The PDK used here is IHP SG13G2 with a modified .lib file: the timing, capacitance and power values were changed, while the .lef, .gds and wire RC files are unchanged. All results below are for the modified .lib, and differ from what the original PDK gives.

`config.mk`:
```
export PLATFORM = ihp-sg13g2
export DESIGN_NAME = constraint_solve_scheduler
export DESIGN_NICKNAME = d
export VERILOG_FILES = /design/src/rtl/constraint_solve_scheduler.sv
export SDC_FILE = /design/constraint.sdc
export NUM_CORES = 1
export LEC_CHECK = 0
export ABC_AREA = 1
export BUFFER_PORTS_ARGS = -buffer_cell sg13g2_buf_4
export CORE_MARGIN = 20
export CORE_UTILIZATION = 40
export CTS_CLUSTER_DIAMETER = 60
export DETAILED_ROUTE_END_ITERATION = 12
export GPL_TIMING_DRIVEN = 0
export LIB_FILES = /design/modified/sg13g2_stdcell_typ_1p20V_25C.lib
export PLACE_DENSITY = 0.73
export SETUP_SLACK_MARGIN = 0.02
export SLEW_MARGIN = 20
export SYNTH_ARGS = -nofsm -noshare
export SYNTH_HDL_FRONTEND = slang
export SYNTH_SLANG_ARGS = --single-unit
```
`constraint.sdc`:
```
create_clock -name clk -period 3.83 [get_ports clk]
set_input_delay 0.383 -clock clk [delete_from_list [all_inputs] [get_ports clk]]
set_output_delay 0.383 -clock clk [all_outputs]
set_load 0.02 [all_outputs]
```
`src/rtl/constraint_solve_scheduler.sv`:
```
// Shared-LFSR constrained random value scheduler: round-robin grant, redraw until in range.
// Optional macro CONSTRAINT_SCHED_FALLBACK_EN: on exhaustion return the lower bound instead of failing.
module constraint_solve_scheduler #(
    parameter int          NUM_REQ   = 4,
    parameter int          WIDTH     = 16,
    parameter int          MAX_TRIES = 8,
    parameter logic [15:0] SEED      = 16'hACE1
) (
    input  logic                         clk,
    input  logic                         rst,
    input  logic [NUM_REQ-1:0]           req_valid,
    output logic [NUM_REQ-1:0]           req_ready,
    input  logic [NUM_REQ*WIDTH-1:0]     req_min,
    input  logic [NUM_REQ*WIDTH-1:0]     req_max,
    output logic                         rsp_valid,
    input  logic                         rsp_ready,
    output logic [$clog2(NUM_REQ)-1:0]   rsp_id,
    output logic [WIDTH-1:0]             rsp_value,
    output logic                         rsp_fail
);

    localparam int IDW = $clog2(NUM_REQ);

    typedef enum logic [1:0] {IDLE, DRAW, RESP} state_t;

    state_t           state;
    state_t           state_nxt;
    logic [15:0]      lfsr;
    logic [WIDTH-1:0] cand;
    logic [IDW-1:0]   last_grant;
    logic [IDW:0]     start;
    logic [IDW:0]     off;
    logic [IDW:0]     gsum;
    logic [IDW-1:0]   gnt;
    logic [NUM_REQ-1:0] rot;
    logic             found;
    logic             accept;
    logic             contra;
    logic [WIDTH-1:0] sel_min;
    logic [WIDTH-1:0] sel_max;
    logic [WIDTH-1:0] bnd_min;
    logic [WIDTH-1:0] bnd_max;
    logic [7:0]       tries;
    logic             hit;
    logic             last_try;
    logic [WIDTH-1:0] exh_value;
    logic             exh_fail;

    // Free-running Fibonacci LFSR, taps 16,14,13,11
    always_ff @(posedge clk or posedge rst) begin
        if (rst) begin
            lfsr <= SEED;
        end else begin
            lfsr <= {lfsr[0] ^ lfsr[2] ^ lfsr[3] ^ lfsr[5], lfsr[15:1]};
        end
    end

    assign cand = lfsr[WIDTH-1:0];

    // Round-robin search: rotate so last_grant+1 sits at bit 0, pick lowest set bit
    always_comb begin
        start = (last_grant == IDW'(NUM_REQ-1)) ? '0 : {1'b0, last_grant} + (IDW+1)'(1);
        rot   = NUM_REQ'({req_valid, req_valid} >> start);
        found = 1'b0;
        off   = '0;
        for (int i = NUM_REQ-1; i >= 0; i--) begin
            if (rot[i]) begin
                found = 1'b1;
                off   = (IDW+1)'(i);
            end
        end
        gsum = start + off;
        if (gsum >= (IDW+1)'(NUM_REQ)) begin
            gsum = gsum - (IDW+1)'(NUM_REQ);
        end
        gnt = gsum[IDW-1:0];
    end

    always_comb begin
        sel_min = '0;
        sel_max = '0;
        for (int i = 0; i < NUM_REQ; i++) begin
            if (gnt == IDW'(i)) begin
                sel_min = req_min[i*WIDTH +: WIDTH];
                sel_max = req_max[i*WIDTH +: WIDTH];
            end
        end
    end

    assign accept    = (state == IDLE) && found;
    assign contra    = sel_min > sel_max;
    assign req_ready = accept ? (NUM_REQ'(1) << gnt) : '0;
    assign hit       = (cand >= bnd_min) && (cand <= bnd_max);
    assign last_try  = (tries == 8'(MAX_TRIES-1));
    assign rsp_valid = (state == RESP);

`ifdef CONSTRAINT_SCHED_FALLBACK_EN
    assign exh_value = bnd_min;
    assign exh_fail  = 1'b0;
`else
    assign exh_value = '0;
    assign exh_fail  = 1'b1;
`endif

    always_comb begin
        state_nxt = state;
        case (state)
            IDLE: begin
                if (accept) begin
                    state_nxt = contra ? RESP : DRAW;
                end
            end
            DRAW: begin
                if (hit || last_try) begin
                    state_nxt = RESP;
                end
            end
            RESP: begin
                if (rsp_ready) begin
                    state_nxt = IDLE;
                end
            end
            default: state_nxt = IDLE;
        endcase
    end

    // Control and response registers
    always_ff @(posedge clk or posedge rst) begin
        if (rst) begin
            state      <= IDLE;
            last_grant <= IDW'(NUM_REQ-1);
            tries      <= '0;
            rsp_id     <= '0;
            rsp_value  <= '0;
            rsp_fail   <= 1'b0;
        end else begin
            state <= state_nxt;
            if (accept) begin
                last_grant <= gnt;
                rsp_id     <= gnt;
                tries      <= '0;
                if (contra) begin
                    rsp_value <= '0;
                    rsp_fail  <= 1'b1;
                end
            end else if (state == DRAW) begin
                if (hit) begin
                    rsp_value <= cand;
                    rsp_fail  <= 1'b0;
                end else begin
                    tries <= tries + 8'd1;
                    if (last_try) begin
                        rsp_value <= exh_value;
                        rsp_fail  <= exh_fail;
                    end
                end
            end
        end
    end

    // Bounds are captured at accept; later changes by the requester are ignored
    always_ff @(posedge clk) begin
        if (accept) begin
            bnd_min <= sel_min;
            bnd_max <= sel_max;
        end
    end

endmodule

```
`ihp-sg13g2_excerpts/config.mk`:
```
# Excerpt of ihp-sg13g2/config.mk
# A value set with ?= is a default, which the design's own settings replace.
export DONT_USE_CELLS += \
sg13g2_lgcp_1 \
sg13g2_sighold \
sg13g2_slgcp_1 \
sg13g2_dfrbp_2
export IO_PLACER_V ?= Metal2
export IO_PLACER_H ?= Metal3
export CORE_MARGIN ?= 17.5
export PLACE_DENSITY ?= 0.65
export MIN_ROUTING_LAYER    ?= Metal2
export MAX_ROUTING_LAYER    ?= Metal5
```
`ihp-sg13g2_excerpts/tech.lef`:
```
# Excerpt of ihp-sg13g2/lef/sg13g2_tech.lef
LAYER Metal2
  TYPE ROUTING ;
  DIRECTION VERTICAL ;
  PITCH 0.48 ;
  WIDTH 0.20 ;
END Metal2
LAYER Metal3
  TYPE ROUTING ;
  DIRECTION HORIZONTAL ;
  PITCH 0.42 ;
  WIDTH 0.20 ;
END Metal3
LAYER Metal4
  TYPE ROUTING ;
  DIRECTION VERTICAL ;
  PITCH 0.48 ;
  WIDTH 0.20 ;
END Metal4
LAYER Metal5
  TYPE ROUTING ;
  DIRECTION HORIZONTAL ;
  PITCH 0.42 ;
  WIDTH 0.20 ;
END Metal5
# Excerpt of ihp-sg13g2/lef/sg13g2_stdcell.lef
SITE CoreSite
  CLASS CORE ;
  SIZE 0.48 BY 3.78 ;
END CoreSite
```
`ihp-sg13g2_excerpts/setRC.tcl`:
```
# Excerpt of ihp-sg13g2/setRC.tcl
# Resistance in kohm and capacitance in pF, per um of wire. Final timing uses extracted values instead.
set_layer_rc -layer Metal2 -resistance 2.53519E-03 -capacitance 1.69121E-04
set_layer_rc -layer Metal3 -resistance 1.54329E-03 -capacitance 1.82832E-04
set_layer_rc -layer Metal4 -resistance 6.31424E-04 -capacitance 1.66454E-04
set_layer_rc -layer Metal5 -resistance 6.84051E-04 -capacitance 8.57431E-05
set_wire_rc -signal -resistance 2.07259E-03 -capacitance 1.73072E-04
set_wire_rc -clock -resistance 2.48603E-03 -capacitance 1.44812E-04
```
`ihp-sg13g2_excerpts/modified/cells.lib`:
```
/* Modified .lib (not the original IHP SG13G2 values) */
/* Excerpt of the modified library that the flow read. It holds, for a selection of cell families,
   the type with the most instances after synthesis. Some cells of the worst setup path after
   synthesis are included. Delay tables are given for some arcs of that path, cut to the rows and
   columns near its slews and loads. Of an arc's conditions, only those that set its delay on the
   path are kept. Further tables are examples, with their first few index points only. Everything
   else is left out. */
/* /design/modified/sg13g2_stdcell_typ_1p20V_25C.lib (modified) */
library (sg13g2_stdcell_typ_1p20V_25C) {
  delay_model : table_lookup;
  capacitive_load_unit (1,pf);
  leakage_power_unit : "1pW";
  time_unit : "1ns";
  voltage_unit : "1V";
  nom_voltage : 1.2;
  power_lut_template (POWER_7x7ds1) {
    variable_1 : input_transition_time;
    variable_2 : total_output_net_capacitance;
  }
  lu_table_template (TIMING_DELAY_7x7ds1) {
    variable_1 : input_net_transition;
    variable_2 : total_output_net_capacitance;
  }
  power_lut_template (passive_POWER_7x1ds1) {
    variable_1 : input_transition_time;
  }
  cell (sg13g2_a21o_1) {
    area : 12.7008;
    cell_leakage_power : 113.973;
    pin (X) {
      direction : "output";
      function : "((A1*A2)+B1)";
      max_capacitance : 0.3;
      timing () {
        related_pin : "A1";
        timing_sense : positive_unate;
        timing_type : combinational;
        cell_rise (TIMING_DELAY_7x7ds1) {
          index_1 ("0.0186, 0.0966, 0.174");
          index_2 ("0.001, 0.0234");
          values ( \
            "0.104192, 0.195383", \
            "0.150469, 0.241822", \
            "0.183266, 0.276068" \
          );
        }
      }
    }
    pin (A1) {
      direction : "input";
      capacitance : 0.00225559;
    }
    pin (A2) {
      direction : "input";
      capacitance : 0.00233009;
    }
    pin (B1) {
      direction : "input";
      capacitance : 0.00218425;
    }
  }
  cell (sg13g2_buf_1) {
    area : 7.2576;
    cell_leakage_power : 110.317;
    pin (X) {
      direction : "output";
      function : "A";
      max_capacitance : 0.3;
    }
    pin (A) {
      direction : "input";
      capacitance : 0.00217285;
    }
  }
  cell (sg13g2_buf_16) {
    area : 45.36;
    pin (X) {
      direction : "output";
      function : "A";
      max_capacitance : 4.8;
      timing () {
        related_pin : "A";
        timing_sense : positive_unate;
        timing_type : combinational;
        cell_rise (TIMING_DELAY_7x7ds1) {
          index_1 ("0.0966, 0.174");
          index_2 ("0.001, 0.3744");
          values ( \
            "0.143223, 0.258227", \
            "0.18058, 0.298668" \
          );
        }
      }
    }
    pin (A) {
      direction : "input";
      capacitance : 0.0163679;
    }
  }
  cell (sg13g2_dfrbpq_1) {
    area : 48.9888;
    cell_leakage_power : 387.992;
    pin (Q) {
      direction : "output";
      function : "IQ";
      max_capacitance : 0.3;
      timing () {
        related_pin : "CLK";
        timing_sense : non_unate;
        timing_type : rising_edge;
        cell_rise (TIMING_DELAY_7x7ds1) {
          index_1 ("0.0186, 0.0966");
          index_2 ("0.001, 0.0234");
          values ( \
            "0.187574, 0.265867", \
            "0.23266, 0.311642" \
          );
        }
      }
    }
    pin (CLK) {
      direction : "input";
      capacitance : 0.00290816;
      internal_power () {
        rise_power (passive_POWER_7x1ds1) {
          index_1 ("0.0186, 0.0966");
          values ( \
            "0.00640714, 0.00618309" \
          );
        }
      }
    }
    pin (D) {
      direction : "input";
      capacitance : 0.0014906;
    }
    pin (RESET_B) {
      direction : "input";
      capacitance : 0.00534099;
    }
    ff (IQ,IQN) {
      clear : "RESET_B'";
      clocked_on : "CLK";
      next_state : "D";
    }
  }
  cell (sg13g2_inv_1) {
    area : 5.4432;
    cell_leakage_power : 36.5419;
    pin (Y) {
      direction : "output";
      function : "!(A)";
      max_capacitance : 0.3;
      internal_power () {
        related_pin : "A";
        rise_power (POWER_7x7ds1) {
          index_1 ("0.0186, 0.0966, 0.174");
          index_2 ("0.001, 0.0234");
          values ( \
            "0.00104768, 0.00134725", \
            "0.00104736, 0.00118049", \
            "0.00117397, 0.00114205" \
          );
        }
      }
    }
    pin (A) {
      direction : "input";
      capacitance : 0.00249468;
    }
  }
  cell (sg13g2_inv_2) {
    area : 7.2576;
    pin (Y) {
      direction : "output";
      function : "!(A)";
      max_capacitance : 0.6;
      timing () {
        related_pin : "A";
        timing_sense : negative_unate;
        timing_type : combinational;
        cell_rise (TIMING_DELAY_7x7ds1) {
          index_1 ("0.0186, 0.0966");
          index_2 ("0.001, 0.0468");
          values ( \
            "0.0168089, 0.079244", \
            "0.0316437, 0.119113" \
          );
        }
      }
    }
    pin (A) {
      direction : "input";
      capacitance : 0.00493715;
    }
  }
  cell (sg13g2_mux2_1) {
    area : 18.144;
    cell_leakage_power : 263.583;
    pin (X) {
      direction : "output";
      function : "(!S*A0)+(S*A1)";
      max_capacitance : 0.3;
      timing () {
        related_pin : "A0";
        timing_sense : positive_unate;
        timing_type : combinational;
        cell_rise (TIMING_DELAY_7x7ds1) {
          index_1 ("0.0186, 0.0966");
          index_2 ("0.001, 0.0234");
          values ( \
            "0.0847611, 0.160528", \
            "0.122863, 0.198986" \
          );
        }
      }
    }
    pin (A0) {
      direction : "input";
      capacitance : 0.00255811;
    }
    pin (A1) {
      direction : "input";
      capacitance : 0.00265384;
    }
    pin (S) {
      direction : "input";
      capacitance : 0.00464629;
    }
  }
  cell (sg13g2_nand2_1) {
    area : 7.2576;
    cell_leakage_power : 72.3086;
    pin (Y) {
      direction : "output";
      function : "!(A*B)";
      max_capacitance : 0.3;
      internal_power () {
        related_pin : "B";
        rise_power (POWER_7x7ds1) {
          index_1 ("0.0186, 0.0966, 0.174");
          index_2 ("0.001, 0.0234, 0.039");
          values ( \
            "0.00109335, 0.00117604, 0.00116221", \
            "0.00100784, 0.00109974, 0.00110265", \
            "0.00107305, 0.00106518, 0.00108598" \
          );
        }
      }
    }
    pin (A) {
      direction : "input";
      capacitance : 0.00291479;
    }
    pin (B) {
      direction : "input";
      capacitance : 0.0030079;
    }
  }
  cell (sg13g2_nand2_2) {
    area : 10.8864;
    pin (Y) {
      direction : "output";
      function : "!(A*B)";
      max_capacitance : 0.6;
      timing () {
        related_pin : "B";
        timing_sense : negative_unate;
        timing_type : combinational;
        cell_fall (TIMING_DELAY_7x7ds1) {
          index_1 ("0.0186, 0.0966");
          index_2 ("0.001, 0.0468");
          values ( \
            "0.0275026, 0.109212", \
            "0.0470315, 0.139525" \
          );
        }
      }
    }
    pin (A) {
      direction : "input";
      capacitance : 0.00564754;
    }
    pin (B) {
      direction : "input";
      capacitance : 0.00577026;
    }
  }
  cell (sg13g2_nor2_1) {
    area : 7.2576;
    cell_leakage_power : 93.7036;
    pin (Y) {
      direction : "output";
      function : "!(A+B)";
      max_capacitance : 0.3;
    }
    pin (A) {
      direction : "input";
      capacitance : 0.00234132;
    }
    pin (B) {
      direction : "input";
      capacitance : 0.00224768;
    }
  }
  cell (sg13g2_nor3_2) {
    area : 16.3296;
    pin (Y) {
      direction : "output";
      function : "!(A+B+C)";
      max_capacitance : 0.6;
      timing () {
        related_pin : "C";
        timing_sense : negative_unate;
        timing_type : combinational;
        cell_rise (TIMING_DELAY_7x7ds1) {
          index_1 ("0.0186, 0.0966, 0.174");
          index_2 ("0.001, 0.0468");
          values ( \
            "0.067132, 0.367613", \
            "0.100815, 0.410117", \
            "0.121497, 0.4545" \
          );
        }
      }
    }
    pin (A) {
      direction : "input";
      capacitance : 0.00443496;
    }
    pin (B) {
      direction : "input";
      capacitance : 0.00442889;
    }
    pin (C) {
      direction : "input";
      capacitance : 0.00429032;
    }
  }
  cell (sg13g2_o21ai_1) {
    area : 9.072;
    cell_leakage_power : 143.103;
    pin (Y) {
      direction : "output";
      function : "!((A1+A2)*B1)";
      max_capacitance : 0.3;
      timing () {
        related_pin : "A1";
        timing_sense : negative_unate;
        timing_type : combinational;
        cell_rise (TIMING_DELAY_7x7ds1) {
          index_1 ("0.0186, 0.0966, 0.174");
          index_2 ("0.001, 0.0234, 0.039");
          values ( \
            "0.0748625, 0.250462, 0.370702", \
            "0.10679, 0.286756, 0.407313", \
            "0.12755, 0.317817, 0.438815" \
          );
        }
      }
    }
    pin (A1) {
      direction : "input";
      capacitance : 0.00333783;
    }
    pin (A2) {
      direction : "input";
      capacitance : 0.00330719;
    }
    pin (B1) {
      direction : "input";
      capacitance : 0.00317753;
    }
  }
  cell (sg13g2_tiehi) {
    area : 7.2576;
    cell_leakage_power : 55.1628;
    pin (L_HI) {
      direction : "output";
      function : "1";
    }
  }
  cell (sg13g2_xnor2_1) {
    area : 14.5152;
    cell_leakage_power : 136.337;
    pin (Y) {
      direction : "output";
      function : "!(A^B)";
      max_capacitance : 0.3;
      timing () {
        related_pin : "B";
        timing_sense : positive_unate;
        timing_type : combinational;
        when : "A";
        cell_fall (TIMING_DELAY_7x7ds1) {
          index_1 ("0.0186, 0.0966");
          index_2 ("0.001, 0.0234");
          values ( \
            "0.0597101, 0.135448", \
            "0.0862851, 0.164025" \
          );
        }
      }
    }
    pin (A) {
      direction : "input";
      capacitance : 0.00460987;
    }
    pin (B) {
      direction : "input";
      capacitance : 0.00417241;
    }
  }
}
```
The following results are with the modified .lib, not the original.
Use of the excerpt's cells after synthesis
instances and area
  cell type                      count  area (um^2)
  nand2_1                        313    2271.6
  inv_1                          105    571.5
  dfrbpq_1                       79     3870.1
  o21ai_1                        62     562.5
  nand2_2                        37     402.8
  xnor2_1                        17     246.8
  buf_1                          12     87.1
  mux2_1                         8      145.2
  buf_16                         5      226.8
  inv_2                          4      29.0
  nor2_1                         4      29.0
  a21o_1                         3      38.1
  nor3_2                         2      32.7
  tiehi                          1      7.3
  types not in the excerpt (17)  180    1877.9
  total                          832    10398.3

Cell delays on the worst setup path before layout
Ideal clock, no wire load.

start of the path
  path kind = register to register
  launch clock arrival = 0.0000 ns

arcs
  cell type         arc       edge in and out  slew at the input (ns)  fanout  output load (pF)  arc delay (ns)
  dfrbpq_1          CLK -> Q  rise -> rise     0.0000                  2       0.0192            0.2402
  buf_16            A -> X    rise -> rise     0.1043                  10      0.0341            0.1572
  xor2_1            A -> X    rise -> rise     0.0404                  7       0.0219            0.1717
  nand2_1           B -> Y    rise -> fall     0.1718                  1       0.0056            0.0806
  nand2_2           A -> Y    fall -> rise     0.0504                  4       0.0154            0.0426
  nand2_2           B -> Y    rise -> fall     0.0409                  1       0.0096            0.0490
  inv_4             A -> Y    fall -> rise     0.0380                  4       0.0148            0.0295
  nand2_2           A -> Y    rise -> fall     0.0246                  2       0.0058            0.0328
  nand2_1           A -> Y    fall -> rise     0.0276                  1       0.0057            0.0322
  nand2_2           A -> Y    rise -> fall     0.0445                  2       0.0122            0.0501
  xnor2_1           B -> Y    fall -> fall     0.0430                  1       0.0081            0.0922
  buf_8             A -> X    fall -> fall     0.0572                  10      0.0316            0.1413
  [... 5 more ...]  -         -                -                       -       -                 -
  xnor2_1           B -> Y    fall -> rise     0.1028                  1       0.0030            0.0741
  nand2_1           A -> Y    rise -> fall     0.0568                  1       0.0048            0.0484
  inv_2             A -> Y    fall -> rise     0.0382                  2       0.0063            0.0285
  nand3_1           B -> Y    rise -> fall     0.0226                  1       0.0042            0.0605
  nor3_2            C -> Y    fall -> rise     0.0569                  1       0.0029            0.0965
  nand4_1           A -> Y    rise -> fall     0.0888                  2       0.0058            0.0986
  nand3_1           C -> Y    fall -> rise     0.0903                  1       0.0084            0.0693
  buf_8             A -> X    rise -> rise     0.0540                  9       0.0289            0.1285
  nand2_2           A -> Y    rise -> fall     0.0450                  8       0.0362            0.0964
  buf_16            A -> X    fall -> fall     0.0974                  10      0.0555            0.1688
  nand2_2           A -> Y    fall -> rise     0.0441                  1       0.0057            0.0280
  nand2_2           A -> Y    rise -> fall     0.0268                  1       0.0015            0.0255

at the end point
  arrival time = 2.3596 ns
  data required time = 3.6898 ns
  setup slack = 1.3301 ns

The following results are with the modified .lib, not the original.
==> metrics.md <==
| Metric | Value |
|---|---|
| Status | `finished, violations left` |
| Failing checks | `fanout limit` |
| First drt pass iteration count | `4` |
| Root Driver | `buf_8` |
| Worst Path Required | `4.16 ns` |
| Fin Hold WS | `0.257 ns` |
| CP startpoint kind | `flip-flop` |
| DRT iter0 DRCs | `203` |
| Global-route wire length before repair | `38.4 mm` |
| Final setup viols | `0` |
| Worst Path Arrival | `3.80 ns` |
| Critical Path Source | `last_grant[0]$_DFFE_PP1P_` |
| Critical path class | `flip-flop to flip-flop` |
| Top post-synthesis cells by count | `nand2_1, inv_1, nand3_1` |
| Worst Path Max Fanout | `8` |
| Layout Cells excl Fill | `1089` |
| Crit path time final | `3.48 ns` |
| Main flop type after synthesis | `dfrbpq_1` |
| Vias in the first global route | `5940` |
| Critical Path End Type | `flip-flop` |
| Cell with the most instances on the worst path | `nand2_2` |
| Most instantiated library cell after synthesis | `nand2_1` |
| Placer Congestion | `0.609` |
| Die height | `201 um` |
| DR WL/cell | `22.8 um` |
| Fmax | `0.288 GHz` |
| Worst R2R Start | `last_grant[0]$_DFFE_PP1P_` |
| FF+latch count, synth | `79` |
| Actual slew at the worst max-slew pin | `0.399 ns` |
| Final Slew Violations | `0` |
| Starting density of the core | `0.417` |
| DIE WIDTH | `201 um` |
| CP Buf/Inv Count | `12` |
| Clk sink count | `79` |
| Row count | `41` |
| Skew-Pair Late Insertion Delay | `0.47 ns` |
| GRT Total Usage | `0.0834` |
| CTS tree | `done` |
| RSZ-0062 raised after global routing | `no` |
| Routed Antenna Nets | `0` |
| Final hold violations | `0` |
| Ranking of synthesized cells by area | `dfrbpq_1, nand2_1, nand3_1` |
| Largest area contributor in the netlist | `dfrbpq_1` |
| Antenna Cells | `0` |
| Total CTS buffers | `17` |
| Drt total wl | `24.9 mm` |
| Pin count of the biggest net entering global routing | `17` |
| Synth cell types | `31` |
| Synthesis-to-layout area growth | `36.3%` |
| Area of the core | `24900 um^2` |
| Tap cells | `0` |
| Pins over their fanout limit | `1` |
| Avg Cell Area, Syn | `12.5 um^2` |
| Initial antenna violation count | `0` |
| Vias after detailed routing | `5730` |
| Htree depth | `4` |
| Hold/Removal Path Class | `primary input to asynchronous set/reset pin` |
| DRC | `0` |
| Ports | `159` |
| DP Cell Count | `1060` |
| Worst Skew | `0.00878 ns` |
| Maxcap violations | `0` |
| Port bufs | `158` |
| Final HPWL DP | `21.1 mm` |
| Post-Syn Instances | `832` |
| Vias per inst | `5.26` |
| Sequential share of the synthesized area | `0.372` |
| Max stage delay cell, worst path | `dfrbpq_2` |
| Clock buffer depth | `2` |
| Period utilization | `0.908` |
| Crit path max-delay family | `buffers and inverters` |
| Full die area | `40500 um^2` |
| Total gr overflow | `0` |
| Slew margin rel. | `0.841` |
| # nets final | `1225` |
| Post-Syn Area | `10400 um^2` |
| Clk slew on worst S/H paths | `0.05 ns` |
| Top cell type's share of synthesized area | `0.372` |
| Synth Warn # | `1` |
| Max incr delay on CP | `0.25 ns` |
| Share of cells above drive strength 1 | `0.244` |
==> sequential cells by signal (all words and copies together) (netlist names) <==
| signal | cells |
|---|---|
| rsp_value | 16 |
| tries | 8 |
| bnd_min | 16 |
| state | 2 |
| rsp_fail | 1 |
| bnd_max | 16 |
| last_grant | 2 |
| cand | 16 |
| rsp_id | 2 |
==> layer usage <==
layer	track usage	vias to the layer above	part of all wire	routed length, um
Metal1	-	3166	-	-
Metal2	0.190	2489	0.50	12400
Metal3	0.147	75	0.48	12000
Metal4	0.000661	0	0.019	482
Metal5	0	-	0	0
==> what timing repair did <==
action                     in CTS  in global routing
pin swaps                       3                  7
gates resized for setup        16                 18
setup buffers                   4                  7
hold buffers                    0                  0
setup endpoints to repair      17                 17
==> cell type report <==
type | instances | area (um^2)
multi-input combinational | 606 | 5300
fill | 1466 | 10700
buffer | 32 | 570
clock buffer | 18 | 758
inverter | 114 | 671
tie | 32 | 232
timing repair buffer | 208 | 2770
sequential | 79 | 3870
==> cells in the final DEF, fill, tap and decap left out, types with 10 or more instances in the layout <==
cell type  count
nand2_1      313
buf_4        172
inv_1        104
nand3_1       85
dfrbpq_1      78
o21ai_1       62
buf_1         45
nand2_2       37
tiehi         32
nand2b_1      27
nand4_1       24
buf_16        21
xnor2_1       17
nand3b_1      12
buf_2         10
buf_8         10
==> stage by stage <==
step	cell area [um^2]	TNS (ns)	setup WS (ns)	utilization
after floorplan	10600	0	1.33	-
after global placement	12900	0	0.888	0.518
after detailed placement	13200	-6.67	-0.640	0.530
after CTS	14000	0	0.0265	0.564
after global routing	14200	0	0.0386	0.569
final	14200	0	0.354	0.569
==> final timing paths <==
path | endpoint | slack [ns] | cells past startpoint
min in group clk | bnd_min[4]$_DFFE_PP_ | 0.26 | 5
max reg2reg | rsp_value[12]$_DFFE_PP0P_ | 0.35 | 32
max | rsp_value[12]$_DFFE_PP0P_ | 0.35 | 32
min reg2reg | cand[10]$_DFF_PP1_ | 0.30 | 0
max in group asynchronous | tries[2]$_DFFE_PP0P_ | 2.40 | 5
min | cand[11]$_DFF_PP1_ | 0.26 | 2
==> cell families after synthesis <==
group,count (synthesis),share of synthesized area
xor+xnor,19,0.0265
mux,8,0.0140
other cells,1,0.000698
buf+inv,146,0.118
compound gates,69,0.0619
flops,79,0.372
simple gates,510,0.407
Power is not shown: default switching activity piles up to over one toggle a cycle in this logic, so the estimate is an artifact.
